===== src/rtl/inst_issuer_if.sv =====
// -----------------------------------------------------------------------------
// inst_issuer_if
// Simple valid/ready instruction channel. Used twice by inst_issuer:
//   - host side : the host pushes program words into the issuer (issuer = slave)
//   - ctrl side : the issuer hands instructions to Control (issuer = master)
// Signals:
//   data  - instruction word, WIDTH bits
//   valid - driven by the master, qualifies data
//   ready - driven by the slave, it can take a word
// -----------------------------------------------------------------------------
interface inst_issuer_if #(
    parameter int WIDTH = 27
) ();
    logic [WIDTH-1:0] data;
    logic             valid;
    logic             ready;

    modport master (
        output data,
        output valid,
        input  ready
    );

    modport slave (
        input  data,
        input  valid,
        output ready
    );
endinterface


===== src/rtl/inst_issuer.sv =====
// -----------------------------------------------------------------------------
// inst_issuer
// Initiator side of the Control instruction interface. A program is pushed by
// the host into an instruction FIFO. A start pulse makes the issuer hand the
// buffered instructions to Control one at a time, paced by Control's ready.
// The issuer stops at an END marker (opcode == END_OPCODE), waits for Control
// to finish the last instruction and then pulses done.
//
// Ports:
//   clk        - clock
//   rstn       - asynchronous active-low reset
//   host       - slave channel: host.data = host_inst, host.valid = host_valid,
//                host.ready = host_ready (FIFO not full)
//   ctrl       - master channel: ctrl.data = inst, ctrl.valid = inst_valid
//                (one-cycle strobe), ctrl.ready = ctrl_ready from Control
//   start      - one-cycle pulse, begin issuing (ignored while busy)
//   abort      - synchronous flush of the FIFO and return to IDLE
//   busy       - FSM is in RUN or DRAIN
//   done       - one-cycle pulse when the program has finished
//   fifo_count - number of entries held in the FIFO
//   issued_cnt - instructions issued since the last start (saturating)
// -----------------------------------------------------------------------------
module inst_issuer #(
    parameter int           INST_WIDTH = 27,
    parameter int           DEPTH      = 16,
    parameter int           CNT_WIDTH  = 5,
    parameter logic [4:0]   END_OPCODE = 5'h1F
) (
    input  logic                 clk,
    input  logic                 rstn,
    inst_issuer_if.slave         host,
    inst_issuer_if.master        ctrl,
    input  logic                 start,
    input  logic                 abort,
    output logic                 busy,
    output logic                 done,
    output logic [CNT_WIDTH-1:0] fifo_count,
    output logic [15:0]          issued_cnt
);

    localparam int PTR_W = $clog2(DEPTH);

    typedef enum logic [1:0] {
        ST_IDLE,
        ST_RUN,
        ST_DRAIN
    } state_t;

    state_t                 state_q, state_d;
    logic [PTR_W-1:0]       wr_ptr_q, wr_ptr_d;
    logic [PTR_W-1:0]       rd_ptr_q, rd_ptr_d;
    logic [CNT_WIDTH-1:0]   count_q, count_d;
    logic [INST_WIDTH-1:0]  inst_q, inst_d;
    logic                   inst_valid_q, inst_valid_d;
    logic                   done_q, done_d;
    logic [15:0]            issued_cnt_q, issued_cnt_d;

    logic [INST_WIDTH-1:0]  mem_q [DEPTH];

    logic [INST_WIDTH-1:0]  head;
    logic                   head_is_end;
    logic                   fifo_full;
    logic                   fifo_empty;
    logic                   push;
    logic                   issue_window;
    logic                   pop;
    logic [15:0]            cnt_base;

    assign head        = mem_q[rd_ptr_q];
    assign head_is_end = (head[INST_WIDTH-1 -: 5] == END_OPCODE);
    assign fifo_full   = (count_q == CNT_WIDTH'(DEPTH));
    assign fifo_empty  = (count_q == '0);

    // Full is judged on the registered count only, so a pop in the same cycle
    // never opens room for a push. A push during abort is dropped with the flush.
    assign push = host.valid && !fifo_full && !abort;

    // The start cycle itself is treated as a RUN cycle so that the first strobe
    // can appear in the cycle right after start.
    assign issue_window = (state_q == ST_RUN) || ((state_q == ST_IDLE) && start);

    // Requiring inst_valid low in the current cycle forces one idle cycle
    // between strobes, giving Control time to drop ready.
    assign pop = issue_window && !fifo_empty && ctrl.ready && !inst_valid_q && !abort;

    // FIFO pointer and occupancy bookkeeping; pointers wrap naturally because
    // DEPTH is a power of two.
    always_comb begin
        wr_ptr_d = wr_ptr_q;
        rd_ptr_d = rd_ptr_q;
        count_d  = count_q;
        if (abort) begin
            wr_ptr_d = '0;
            rd_ptr_d = '0;
            count_d  = '0;
        end else begin
            if (push) begin
                wr_ptr_d = wr_ptr_q + PTR_W'(1);
            end
            if (pop) begin
                rd_ptr_d = rd_ptr_q + PTR_W'(1);
            end
            if (push && !pop) begin
                count_d = count_q + CNT_WIDTH'(1);
            end else if (!push && pop) begin
                count_d = count_q - CNT_WIDTH'(1);
            end
        end
    end

    // Storage array carries no reset; its contents are only meaningful
    // between the pointers.
    always_ff @(posedge clk) begin
        if (push) begin
            mem_q[wr_ptr_q] <= host.data;
        end
    end

    // Issue FSM: next state, issue strobe, done pulse and issue counter.
    always_comb begin
        state_d      = state_q;
        inst_d       = inst_q;
        inst_valid_d = 1'b0;
        done_d       = 1'b0;
        issued_cnt_d = issued_cnt_q;
        cnt_base     = issued_cnt_q;

        if (abort) begin
            state_d = ST_IDLE;
        end else begin
            case (state_q)
                ST_IDLE, ST_RUN: begin
                    if (state_q == ST_IDLE && start) begin
                        state_d      = ST_RUN;
                        cnt_base     = '0;
                        issued_cnt_d = '0;
                    end
                    if (pop) begin
                        if (head_is_end) begin
                            state_d = ST_DRAIN;
                        end else begin
                            inst_d       = head;
                            inst_valid_d = 1'b1;
                            issued_cnt_d = (cnt_base == 16'hFFFF) ? cnt_base
                                                                  : cnt_base + 16'd1;
                        end
                    end
                end
                ST_DRAIN: begin
                    // Control raises ready once the last instruction completes.
                    if (ctrl.ready) begin
                        done_d  = 1'b1;
                        state_d = ST_IDLE;
                    end
                end
                default: begin
                    state_d = ST_IDLE;
                end
            endcase
        end
    end

    always_ff @(posedge clk or negedge rstn) begin
        if (!rstn) begin
            state_q      <= ST_IDLE;
            wr_ptr_q     <= '0;
            rd_ptr_q     <= '0;
            count_q      <= '0;
            inst_q       <= '0;
            inst_valid_q <= 1'b0;
            done_q       <= 1'b0;
            issued_cnt_q <= '0;
        end else begin
            state_q      <= state_d;
            wr_ptr_q     <= wr_ptr_d;
            rd_ptr_q     <= rd_ptr_d;
            count_q      <= count_d;
            inst_q       <= inst_d;
            inst_valid_q <= inst_valid_d;
            done_q       <= done_d;
            issued_cnt_q <= issued_cnt_d;
        end
    end

    assign host.ready = !fifo_full;
    assign ctrl.data  = inst_q;
    assign ctrl.valid = inst_valid_q;
    assign busy       = (state_q != ST_IDLE);
    assign done       = done_q;
    assign fifo_count = count_q;
    assign issued_cnt = issued_cnt_q;

endmodule

===== src/flat_wrapper.sv =====
// flat-port wrapper written by rule: the top's interface ports become plain ports
module inst_issuer_flat 
#(
    parameter int           INST_WIDTH = 27,
    parameter int           DEPTH      = 16,
    parameter int           CNT_WIDTH  = 5,
    parameter logic [4:0]   END_OPCODE = 5'h1F
)
  (clk, rstn, start, abort, busy, done, fifo_count, issued_cnt, host_data, host_valid, host_ready, ctrl_data, ctrl_valid, ctrl_ready);
  inst_issuer_if host_i ();
  inst_issuer_if ctrl_i ();
  input  logic clk;
  input  logic rstn;
  input  logic start;
  input  logic abort;
  output logic busy;
  output logic done;
  output logic [CNT_WIDTH-1:0] fifo_count;
  output logic [15:0] issued_cnt;
  input wire logic [$bits(host_i.data)-1:0] host_data;
  input wire logic [$bits(host_i.valid)-1:0] host_valid;
  output wire logic [$bits(host_i.ready)-1:0] host_ready;
  output wire logic [$bits(ctrl_i.data)-1:0] ctrl_data;
  output wire logic [$bits(ctrl_i.valid)-1:0] ctrl_valid;
  input wire logic [$bits(ctrl_i.ready)-1:0] ctrl_ready;
  assign host_i.data = host_data;
  assign host_i.valid = host_valid;
  assign host_ready = host_i.ready;
  assign ctrl_data = ctrl_i.data;
  assign ctrl_valid = ctrl_i.valid;
  assign ctrl_i.ready = ctrl_ready;
  inst_issuer #(.INST_WIDTH(INST_WIDTH), .DEPTH(DEPTH), .CNT_WIDTH(CNT_WIDTH), .END_OPCODE(END_OPCODE)) u_core (.clk(clk), .rstn(rstn), .host(host_i), .ctrl(ctrl_i), .start(start), .abort(abort), .busy(busy), .done(done), .fifo_count(fifo_count), .issued_cnt(issued_cnt));
endmodule

===== config.mk =====
export PLATFORM = ihp-sg13g2
export DESIGN_NAME = inst_issuer_flat
export DESIGN_NICKNAME = d
export VERILOG_FILES = /design/src/rtl/inst_issuer_if.sv /design/src/rtl/inst_issuer.sv /design/src/flat_wrapper.sv
export SDC_FILE = /design/constraint.sdc
export NUM_CORES = 1
export LEC_CHECK = 0
export BUFFER_PORTS_ARGS = -buffer_cell sg13g2_buf_2
export CAP_MARGIN = 20
export CORE_UTILIZATION = 60
export DETAILED_ROUTE_END_ITERATION = 10
export PLACE_DENSITY = 0.84
export SYNTH_ARGS = -nofsm -noshare
export SYNTH_HDL_FRONTEND = slang
export SYNTH_SLANG_ARGS = --single-unit
export TNS_END_PERCENT = 50

===== constraint.sdc =====
create_clock -name clk -period 2.5 [get_ports clk]
set_input_delay 0.5 -clock clk [delete_from_list [all_inputs] [get_ports clk]]
set_output_delay 0.5 -clock clk [all_outputs]
set_load 0.02 [all_outputs]

# [Word-level counts from Yosys, hierarchy flattened]
# Memories as Yosys holds them, arrays and structs flattened.
# Index checks and enable logic that the tools add are counted.
[totals] memories=1 ramBits=432 ff_bits=60 in_bits=33 word_cells=75
[op_classes] reduce_logical=25 add_sub_neg=5 muxes=28 eq_ne=6 bitwise_logic=2
[memory_table] memory="u_core.mem_q" depth=16 word_bits=27 rd=1 rd_clocked_by_memory_dff=0 wr=1 line_no="inst_issuer.sv:58" text="logic [INST_WIDTH-1:0] mem_q [DEPTH];"
[op_table] cell="$mux 16" count=6
[op_table] cell="$add 16x1->16 const B" count=1
[op_table] cell="$eq 16x16->1 const B" count=1
[op_table] cell="$mux 4" count=4
[op_table] cell="$mux 5" count=3
[op_table] cell="$eq 5x5->1 const B" count=2
[op_table] cell="$mux 2" count=5
[op_table] cell="$logic_and 1x1->1" count=9
[op_table] cell="$mux 1" count=9
[op_table] cell="$add 4x1->4 const B" count=2
[op_table] cell="$logic_not 1->1" count=6
[op_table] cell="$reduce_bool 2->1" count=3
[op_table] cell="$add 5x1->5 const B" count=1
[op_table] cell="$logic_not 5->1" count=1
[op_table] cell="$sub 5x1->5 const B" count=1
[op_table] cell="$pmux 2 s2" count=1
[op_table] cell="$reduce_and 4->1" count=1
[op_table] cell="$ne 3x3->1 const B" count=1
[op_table] cell="$reduce_bool 3->1" count=1
[op_table] cell="$eq 2x1->1 const B" count=1
[op_table] cell="$eq 2x2->1 const B" count=1
[op_table] cell="$logic_not 2->1" count=1
[op_table] cell="$not 1->1" count=2
[op_table] cell="$reduce_and 2->1" count=1
[op_table] cell="2 further kinds" count=2

# [Depth between registers and ports, before layout]
# Gate-level depths: netlist (run 1).
[logic_depth] depth_word=11 mapped_depth=14 mapped_depth_nobuf=8

# [Worst setup path after synthesis (run 1)]
# OpenSTA, ideal clock, no wires.
[synth_path] path_type="reg2reg" startpoint="register u_core.rd_ptr_q[0]" endpoint="register u_core.inst_q[10], in the netlist u_core.ctrl.data[10]" setup_ns=0.122 t_required_ns=2.378 path_stages_with_launch=14 path_buffers=6 synth_period_minus_slack_ns=1.713 slack_ns=0.787 arrival_time_ns=1.591 path_cell_list="dfrbpq_1 buf_16 buf_16 mux4_1 mux4_1 and2_1 and4_1 buf_8 nand2b_2 buf_8 inv_8 buf_16 buf_4 mux2_1"
[synth_between] elab_chain_cells=4
[synth_rtl] element="start: declaration" line_no="inst_issuer.sv:51" text="logic [PTR_W-1:0] rd_ptr_q, rd_ptr_d;"
[synth_rtl] element="start signal: assignment" line_no="inst_issuer.sv:176" text="rd_ptr_q <= rd_ptr_d;"
[synth_rtl] element="$mem_v2 16x27 *"
[synth_rtl] element="$eq 5x5->1" line_no="inst_issuer.sv:70" text="assign head_is_end = (head[INST_WIDTH-1 -: 5] == END_OPCODE);"
[synth_rtl] element="$not 1->1 (no line)"
[synth_rtl] element="$reduce_and 4->1 (no line)"
[synth_rtl] element="end signal: assignment" line_no="inst_issuer.sv:178" text="inst_q <= inst_d;"
[synth_rtl] element="end: declaration" line_no="inst_issuer.sv:53" text="logic [INST_WIDTH-1:0] inst_q, inst_d;"
# Every way passes the cells marked *; elsewhere a longest branch is shown, timed or not.
# A chain may end at the register's enable or synchronous reset.

# [Worst setup path after layout (run 1)]
[layout_path] startpoint="register u_core.rd_ptr_q[0]" endpoint="register u_core.inst_q[0], in the netlist u_core.ctrl.data[0]"
# The elaborated chain is that of the path after synthesis.

==> flow_summary_export.csv, run 1 <==
group,metric,value,unit
cts,htree_levels,4,
global_route,grt_pass1_wl,109300,um
yosys,syn_area_per_cell,28.33,um2
yosys,syn_inst,1463,
power,seqPwrFrac,58.3,%
global_route,grt_pass1_vias,14266,
die,tapCellCount,0,
drt,num_vias,13175,
global_route,grt.busiest_layer,"Metal2",
global_route,metal4_usage,0.1685,%
yosys,synth_area_leaders,"dfrbpq_1 (58%), mux2_1 (20%), mux4_1 (12%), buf_8 (1.8%), buf_1 (1.7%)",
power,p_clk_share,33.7,%
power,ir_drop,10.97,mV
global_route,grt_max_degree,17,
placement,gp_congestion,0.4770,
setup_path,critical_path.top_delay_family,"buffers and inverters",
yosys,syn_area,41440,um2
yosys,ys_seq_area_share,58.16,%
setup_path,worstPathCellList,"buf_1 > buf_2 > buf_2 > buf_1 > mux4_1 > mux4_1 > mux2_1",
final_layout,n_antenna_cell,0,
setup_path,end_kind,"flip-flop",
outcome,failed_checks,"max-fanout violations",
power,p_comb_share,8.0,%
power,intPower,17380,uW
cts,ctsHoldBuffers,0,
yosys,ys_seq_elements,492,
drt,drtPass1Iterations,5,
drt,ant_nets,0,
yosys,yosys.area.top_type,"dfrbpq_1",
drt,initialDrtViolationCount,731,
setup_path,crit_slowest_cell,"buf_1",
timing,finalHoldViolCount,0,
die,initial_core_util,60.63,%
die,ios,85,
final_layout,stdcell_area,48580,um2
global_route,grt-ovfl-total,0,
timing,relSlewSlack,77.93,%
power,powerDensity,426.5,nW/um2
timing,fin_tns_setup,0,ns
setup_path,cp.required,2.78,ns
yosys,yosysWarnings,1,
timing,fin_crit_sh,88.45,%
power,p_leak,1.599,uW
drt,wirelength,71620,um
cts,cts.sinks,492,
final_layout,nets,2126,
setup_path,cp_max_fo,8,
cts,clock_latency,0.40,ns
global_route,antenna_found_initial,0,
drt,drc,0,
setup_path,cp.arrival,2.49,ns
global_route,use_metal3,17.26,%
setup_path,max_stage_delay,0.37,ns
placement,place_area,44910,um2
final_layout,final_core_util,71.06,%
min_path,hold_path_class,"in -> reg",
timing,maxSlewViolCount,0,
setup_path,critPathKind,"reg -> reg",
drt,post_drt_wl_per_cell,34.20,um
cts,clk_pin_slew,0.03,ns
final_layout,syn2layout_area_growth,17.21,%
job,max-cap-violations,0,
drt,via_per_inst,6.292,
die,core_area,68360,um2
timing,drv_fanout,1,
global_route,grt_usage,10.54,%
timing,setup_viol,0,
yosys,synth.top_cell.area_share,58.16,%
power,p_sw,3334,uW
timing,finClkSkew,0.006794,ns
yosys,yosys-top-cells-count,"dfrbpq_1 (492), mux2_1 (457), mux4_1 (132), buf_1 (95), nor2_1 (36)",
die,fp-row-count,69,
setup_path,worst-path-buf-inv,4,
timing,max_slew.worst_pin.slew,0.5534,ns
placement,portBuffers,84,
cts,root_buffer,"buf_8",
cts,cts_buffers,79,
final_layout,drive_gt1_share,10.17,%
power,switching_share,16.09,%
placement,hpwl,52280,um
power,power.total,20720,uW
global_route,grtUsagemetal2,25.54,%
timing,rsz0062_at_grt,"false",
timing,min_period,2.211,ns
yosys,yosysMostFrequentCell,"dfrbpq_1",
timing,fmax,452.2,MHz
yosys,ys.flop_type,"dfrbpq_1",
outcome,status,"finished, violations left",
cts,post_cts_resized,0,
yosys,synth_cell_types,37,
die,fp.dieH,297.8,um
die,die_w,297.8,um
die,dieArea,88690,um2
setup_path,startpoint_type,"flip-flop",
cts,cts_tree,"done",
cts,cts.path.max_buffers,3,
cts,cts_setup_buffers,0,
==> layout by cell type, fill, tap and decap left out, types with 3 or more instances in the layout <==
master	netlist	routed
buf_2	24	117
mux4_1	132	132
a22oi_1	10	10
nor3_1	9	9
nand2b_1	3	3
buf_4	17	4
nand3_1	10	10
nor2_1	36	36
nand3b_1	4	4
tiehi	1	432
xnor2_1	5	5
and2_1	8	8
xor2_1	8	8
buf_16	3	80
o21ai_1	12	12
dfrbpq_1	492	492
nor2b_1	6	6
nand4_1	11	11
buf_8	31	3
mux2_1	457	457
nand2_1	21	21
inv_1	21	21
nor4_1	8	8
a21oi_1	19	19
nor4_2	3	3
buf_1	95	165
a221oi_1	4	4
==> power by group through the flow <==
stage	Combinational [uW]	Sequential (uW)	Clock, uW
3_5_place_dp	1650	12100	0
6_report	1660	12100	6990
3_3_place_gp	1600	12100	0
4_1_cts	1650	12100	7020
5_1_grt	1780	12100	7310
2_1_floorplan	1160	12100	0
==> per-stage QoR <==
stage / hold slack [ns] / instances / worst slack [ns]
floorplan: 0.2985 / 1894 / 0.7865
global placement: 0.2920 / 2012 / 0.2823
detailed placement: 0.3038 / 2012 / 0.2749
CTS: 0.2551 / 2094 / 0.3039
global route: 0.2530 / 2094 / 0.2046
finish: 0.2842 / 2094 / 0.2887
==> cells by family after synthesis <==
group           count (synthesis)  synth area share [%]
simple gates                  130                 2.916
compound gates                 46                 1.111
xor+xnor                       13                0.4553
other cells                     1               0.01751
buf+inv                       192                 5.197
flops                         492                 58.16
mux                           589                 32.14
==> worst paths after layout <==
kind | from | endpoint | slack, ns | cells after the start
worst max register to register | u_core.rd_ptr_q[0] | u_core.ctrl.data[0] | 0.29 | 7
worst max-delay path | u_core.rd_ptr_q[0] | u_core.ctrl.data[0] | 0.29 | 7
min in group asynchronous | rstn | u_core.ctrl.data[20] | 0.42 | 1
max in group asynchronous | rstn | u_core.ctrl.data[6] | 1.50 | 3
worst min register to register | u_core.ctrl.data[23] | u_core.ctrl.data[23] | 0.31 | 2
worst min-delay path | ctrl_ready | u_core.state_q[1] | 0.28 | 2
==> worst reg2reg max path: stages (launching register included) <==
cell	delay [ns]
dfrbpq_1	0.28
buf_1	0.27
buf_2	0.26
buf_2	0.26
buf_1	0.37
mux4_1	0.33
mux4_1	0.20
mux2_1	0.12
==> metal layers <==
| metal | vias up | wire [um] |
|---|---|---|
| Metal1 | 6712 | - |
| Metal2 | 6210 | 37810 |
| Metal3 | 251 | 32310 |
| Metal4 | 2 | 1497 |
| Metal5 | - | 2 |
==> flip-flops by register name, summed over array words and instances (netlist names) <==
signal,cells
u_core.ctrl.data,27
u_core.ctrl.valid,1
u_core.done,1
u_core.fifo_count,5
u_core.issued_cnt,16
u_core.mem_q,432
u_core.rd_ptr_q,4
u_core.state_q,2
u_core.wr_ptr_q,4
==> layout make-up <==
type	instances	area, um2
repair buffers	288	2364
clock inverters	1	10.89
multi-input cells	778	15180
inverters	22	132.5
flip-flops and latches	492	24100
fillers	2679	19780
tie cells	432	3135
clock buffers	81	3652
Note: power is estimated with default switching activity, not from simulation.
==> inputs of run 2 (changes only) <==
--- a/config.mk
+++ b/config.mk
@@ -5,7 +5,7 @@
 export SDC_FILE = /design/constraint.sdc
 export NUM_CORES = 1
 export LEC_CHECK = 0
-export BUFFER_PORTS_ARGS = -buffer_cell sg13g2_buf_2
+export BUFFER_PORTS_ARGS = -buffer_cell sg13g2_buf_4
 export CAP_MARGIN = 20
 export CORE_UTILIZATION = 60
 export DETAILED_ROUTE_END_ITERATION = 10
==> run 2 against run 1 <==
Effect of this change:
- non-clock buffer count down 1
- worst hold slack worse by 0.015 ns
- highest routed layer unchanged
- the flow still finishes with violations (max-fanout violations)
- largest cell class unchanged
- via count grew 0.60%
- sequential share of layout area shrank 0.40 points
==> flow_summary_export.csv, run 2 (synthesis results as in run 1) <==
group,metric,value,unit
outcome,status,"finished, violations left",
outcome,failed_checks,"max-fanout violations",
drt,via_per_inst,6.333,
timing,drv_fanout,1,
cts,clock_latency,0.40,ns
drt,drc,0,
final_layout,n_antenna_cell,0,
final_layout,drive_gt1_share,9.938,%
drt,post_drt_wl_per_cell,35.34,um
die,fp.dieH,297.8,um
min_path,hold_path_class,"in -> reg",
timing,fin_tns_setup,0,ns
placement,gp_congestion,0.4723,
placement,hpwl,53630,um
cts,cts.sinks,492,
setup_path,cp.arrival,2.42,ns
timing,max_slew.worst_pin.slew,0.6056,ns
drt,drtPass1Iterations,5,
die,fp-row-count,69,
cts,cts.path.max_buffers,3,
power,powerDensity,426.2,nW/um2
final_layout,nets,2125,
final_layout,fin_cells,2093,
die,die_w,297.8,um
placement,portBuffers,84,
final_layout,syn2layout_area_growth,18.16,%
setup_path,path_common_cell,"buf_1",
final_layout,stdcell_area,48970,um2
drt,num_vias,13254,
final_layout,largest_reg_flops,432,
cts,cts_setup_buffers,0,
global_route,antenna_found_initial,0,
final_layout,final_common_cell,"dfrbpq_1",
power,ir_drop,6.902,mV
cts,post_cts_resized,0,
timing,fmax,466.4,MHz
global_route,grt_pass1_wl,113100,um
drt,wirelength,73960,um
timing,fin_crit_sh,85.76,%
final_layout,final_cell_mix,"dfrbpq_1 (492), mux2_1 (457), tiehi (432)",
global_route,grt_usage,10.98,%
setup_path,startpoint_type,"flip-flop",
cts,htree_levels,4,
drt,ant_nets,0,
global_route,grt_max_degree,17,
drt,wl_metal2,39890,um
setup_path,worstPathCellList,"buf_1 > buf_1 > buf_1 > buf_1 > mux4_1 > mux4_1 > mux2_1",
timing,min_period,2.144,ns
die,core_area,68360,um2
cts,cts_tree,"done",
setup_path,critPathKind,"reg -> reg",
final_layout,n_fill_cell,2604,
final_layout,largest-register,"u_core.mem_q",
job,max-cap-violations,0,
timing,relSlewSlack,75.85,%
setup_path,cp.required,2.78,ns
setup_path,end_kind,"flip-flop",
setup_path,critical_path.top_delay_family,"buffers and inverters",
placement,place_inst,2011,
placement,place_area,45300,um2
drt,initialDrtViolationCount,731,
drt,routed-wl-metal4,1511,um
drt,metal3WireLength,32560,um
timing,finClkSkew,0.007061,ns
power,power.total,20870,uW
die,tapCellCount,0,
timing,setup_viol,0,
setup_path,max_stage_delay,0.31,ns
setup_path,crit_slowest_cell,"dfrbpq_1",
global_route,grt_pass1_vias,14353,
global_route,grt-ovfl-total,0,
die,ios,85,
die,initial_core_util,60.63,%
cts,root_buffer,"buf_8",
cts,cts_buffers,79,
cts,ctsHoldBuffers,0,
die,dieArea,88690,um2
setup_path,worst-path-buf-inv,4,
timing,rsz0062_at_grt,"false",
timing,maxSlewViolCount,0,
timing,whs,0.2694,ns
cts,clk_pin_slew,0.02,ns
setup_path,cp_max_fo,8,
power,p_leak,1.593,uW
timing,finalHoldViolCount,0,
run 2: metrics by stage:
step           utilization (%)  setup WS, ns
2_1_floorplan                -        0.7865
3_3_place_gp             66.28        0.2274
3_5_place_dp             66.28        0.2080
4_1_cts                  71.64        0.3637
5_1_grt                  71.64        0.2142
6_report                 71.64        0.3561
run 2: worst paths after layout:
kind | from | end | slack, ns | cells past startpoint
worst min register to register | u_core.ctrl.data[22] | u_core.ctrl.data[22] | 0.30 | 2
max in group asynchronous | rstn | u_core.ctrl.data[4] | 1.53 | 3
worst min-delay path | ctrl_ready | u_core.state_q[1] | 0.27 | 2
worst max-delay path | u_core.rd_ptr_q[1] | u_core.ctrl.data[10] | 0.36 | 7
worst max register to register | u_core.rd_ptr_q[1] | u_core.ctrl.data[10] | 0.36 | 7
min in group asynchronous | rstn | u_core.ctrl.data[19] | 0.35 | 1
run 2: worst reg2reg max path: stages, from the launching register on:
cell and delay [ns]:
dfrbpq_1 0.31, buf_1 0.26, buf_1 0.29, buf_1 0.29
buf_1 0.31, mux4_1 0.23, mux4_1 0.21, mux2_1 0.12
run 2: layout make-up:
cell class / instances / area [um2] / area share (%)
Sequential cell: 492 / 24100 / 49.22
Multi-Input combinational cell: 778 / 15180 / 31.00
Clock buffer: 81 / 3652 / 7.459
Tie cell: 432 / 3135 / 6.403
Timing Repair Buffer: 287 / 2754 / 5.625
Inverter: 22 / 132.5 / 0.2705
Clock inverter: 1 / 10.89 / 0.02223
run 2: routing by layer:
metal	track usage (%)	share of wire, %	vias up
Metal1	-	-	6717
Metal2	27.62	54	6292
Metal3	17.22	44	243
Metal4	0.09145	2.0	2
Metal5	0	0.0014	-
run 2: power breakdown:
part	switching (uW)	internal [uW]	total [uW]
sequential	346	11700	12100
clock	2330	4680	7010
combinational	707	1070	1770
==> inputs of run 3 (changes only) <==
--- a/config.mk
+++ b/config.mk
@@ -5,11 +5,11 @@
 export SDC_FILE = /design/constraint.sdc
 export NUM_CORES = 1
 export LEC_CHECK = 0
-export BUFFER_PORTS_ARGS = -buffer_cell sg13g2_buf_4
 export CAP_MARGIN = 20
 export CORE_UTILIZATION = 60
 export DETAILED_ROUTE_END_ITERATION = 10
-export PLACE_DENSITY = 0.84
+export DONT_BUFFER_PORTS = 1
+export PLACE_DENSITY = 0.83
 export SYNTH_ARGS = -nofsm -noshare
 export SYNTH_HDL_FRONTEND = slang
 export SYNTH_SLANG_ARGS = --single-unit
==> run 3 against run 2 <==
Effect of this change:
- the flow still finishes with violations (max-fanout violations)
- worst hold slack lost 0.11 ns
- sequential share of layout area grew 1.7 points
- critical path depth grew 5
- final area shrank 3.3%
- clock skew shrank 0.0016 ns
- die area is the same
- cell count shrank 7.1%
- largest cell class unchanged
- largest power group unchanged
==> flow_summary_export.csv, run 3 (synthesis results as in run 1) <==
group,metric,value,unit
placement,place_area,43670,um2
timing,drv_fanout,1,
drt,initialDrtViolationCount,680,
cts,post_cts_resized,0,
die,fp-row-count,69,
final_layout,final_cell_mix,"dfrbpq_1 (492), mux2_1 (457), tiehi (432)",
cts,cts.path.max_buffers,3,
drt,num_vias,12675,
cts,cts_tree,"done",
die,dieArea,88690,um2
setup_path,end_kind,"flip-flop",
power,ir_drop,5.552,mV
cts,ctsHoldBuffers,0,
final_layout,syn2layout_area_growth,14.21,%
power,p_comb_share,6.1,%
timing,fin_tns_setup,0,ns
power,powerDensity,432.8,nW/um2
placement,hpwl,50390,um
die,ios,85,
drt,drc,0,
global_route,grt_pass1_wl,108000,um
drt,post_drt_wl_per_cell,36.58,um
setup_path,cp.required,2.77,ns
drt,ant_nets,0,
final_layout,final_core_util,69.24,%
timing,finClkSkew,0.005460,ns
final_layout,stdcell_area,47330,um2
drt,wirelength,71100,um
timing,finalHoldViolCount,0,
outcome,status,"finished, violations left",
drt,via_per_inst,6.520,
final_layout,drive_gt1_share,6.379,%
power,p_clk_share,34.2,%
timing,maxSlewViolCount,0,
global_route,grt_max_degree,61,
global_route,grt_usage,10.48,%
drt,drtPass1Iterations,4,
cts,clock_latency,0.40,ns
placement,portBuffers,0,
timing,setup_viol,0,
global_route,grt-ovfl-total,0,
final_layout,final_common_cell,"dfrbpq_1",
setup_path,cp_max_fo,8,
final_layout,nets,1976,
power,p_sw,3240,uW
setup_path,startpoint_type,"flip-flop",
setup_path,cp.arrival,2.49,ns
cts,cts_buffers,79,
power,p_leak,1.670,uW
outcome,failed_checks,"max-fanout violations",
die,core_area,68360,um2
cts,clk_pin_slew,0.03,ns
power,intPower,17240,uW
final_layout,largest-register,"u_core.mem_q",
final_layout,n_antenna_cell,0,
timing,max_slew.worst_pin.slew,0.5002,ns
final_layout,largest_reg_flops,432,
placement,place_inst,1862,
timing,min_period,2.224,ns
job,max-cap-violations,0,
power,seqPwrFrac,59.7,%
min_path,hold_path_class,"in -> reg",
setup_path,critPathKind,"reg -> reg",
timing,fin_crit_sh,88.98,%
die,tapCellCount,0,
cts,htree_levels,4,
cts,cts.sinks,492,
cts,root_buffer,"buf_8",
global_route,antenna_found_initial,0,
timing,fmax,449.5,MHz
timing,rsz0062_at_grt,"false",
placement,gp_congestion,0.4810,
timing,relSlewSlack,80.05,%
power,switching_share,15.82,%
final_layout,fin_cells,1944,
cts,cts_setup_buffers,0,
global_route,grt_pass1_vias,13744,
die,initial_core_util,60.63,%
die,die_w,297.8,um
die,fp.dieH,297.8,um
run 3: cell count changes in the layout (fill, tap and decap cells not counted):
cell / change
buf_4: -79
buf_2: -7
buf_1: -65
buf_8: +2
run 3: through the flow:
stage | hold slack [ns] | worst slack (ns) | power (uW)
after floorplan | 0.2985 | 0.7865 | 13280
after global placement | 0.3078 | 0.3290 | 13490
after detailed placement | 0.3092 | 0.3038 | 13540
after CTS | 0.1473 | 0.3131 | 20520
after global routing | 0.1287 | 0.1299 | 20970
final | 0.1614 | 0.2755 | 20490
run 3: final cells by class:
class                   instances  area [um2]
fillers                      2689       21020
tie cells                     432        3135
clock inverters                 1       10.89
repair buffers                138        1119
flip-flops and latches        492       24100
multi-input cells             778       15180
inverters                      22       132.5
clock buffers                  81        3652
run 3: worst max-delay path, cell delays in order (launching register included):
cell	delay, ns
dfrbpq_1	0.19
buf_1	0.26
buf_1	0.16
nor2b_1	0.22
a22oi_1	0.14
nand2_1	0.12
and4_1	0.17
nand2b_2	0.16
inv_8	0.07
buf_4	0.11
buf_1	0.15
a221oi_1	0.22
a21oi_1	0.10
run 3: power by group through the flow:
| stage | Sequential (uW) | Clock [uW] | Combinational [uW] |
|---|---|---|---|
| after global placement | 12300 | 0 | 1190 |
| final | 12200 | 7010 | 1260 |
| after CTS | 12200 | 7040 | 1240 |
| after detailed placement | 12300 | 0 | 1220 |
| after floorplan | 12100 | 0 | 1160 |
| after global routing | 12300 | 7320 | 1350 |
run 3: worst paths after layout:
kind	cells past startpoint	from	slack, ns	to
worst max register to register	12	u_core.rd_ptr_q[3]	0.28	u_core.issued_cnt[12]
max in group asynchronous	0	rstn	2.22	u_core.ctrl.data[0]
worst min-delay path	1	abort	0.16	u_core.fifo_count[4]
worst min register to register	1	u_core.mem_q[11][14]	0.31	u_core.mem_q[11][14]
worst max-delay path	12	u_core.rd_ptr_q[3]	0.28	u_core.issued_cnt[12]
min in group asynchronous	0	rstn	0.21	u_core.ctrl.data[17]
run 3: layer usage:
metal / routed length [um] / up-vias / track usage, % / part of all wire, %
Metal4: 1167 / 5 / 0.1059 / 1.6
Metal1: - / 6416 / - / -
Metal2: 38920 / 6036 / 26.16 / 55
Metal5: 31 / - / 0 / 0.044
Metal3: 30980 / 218 / 16.59 / 44
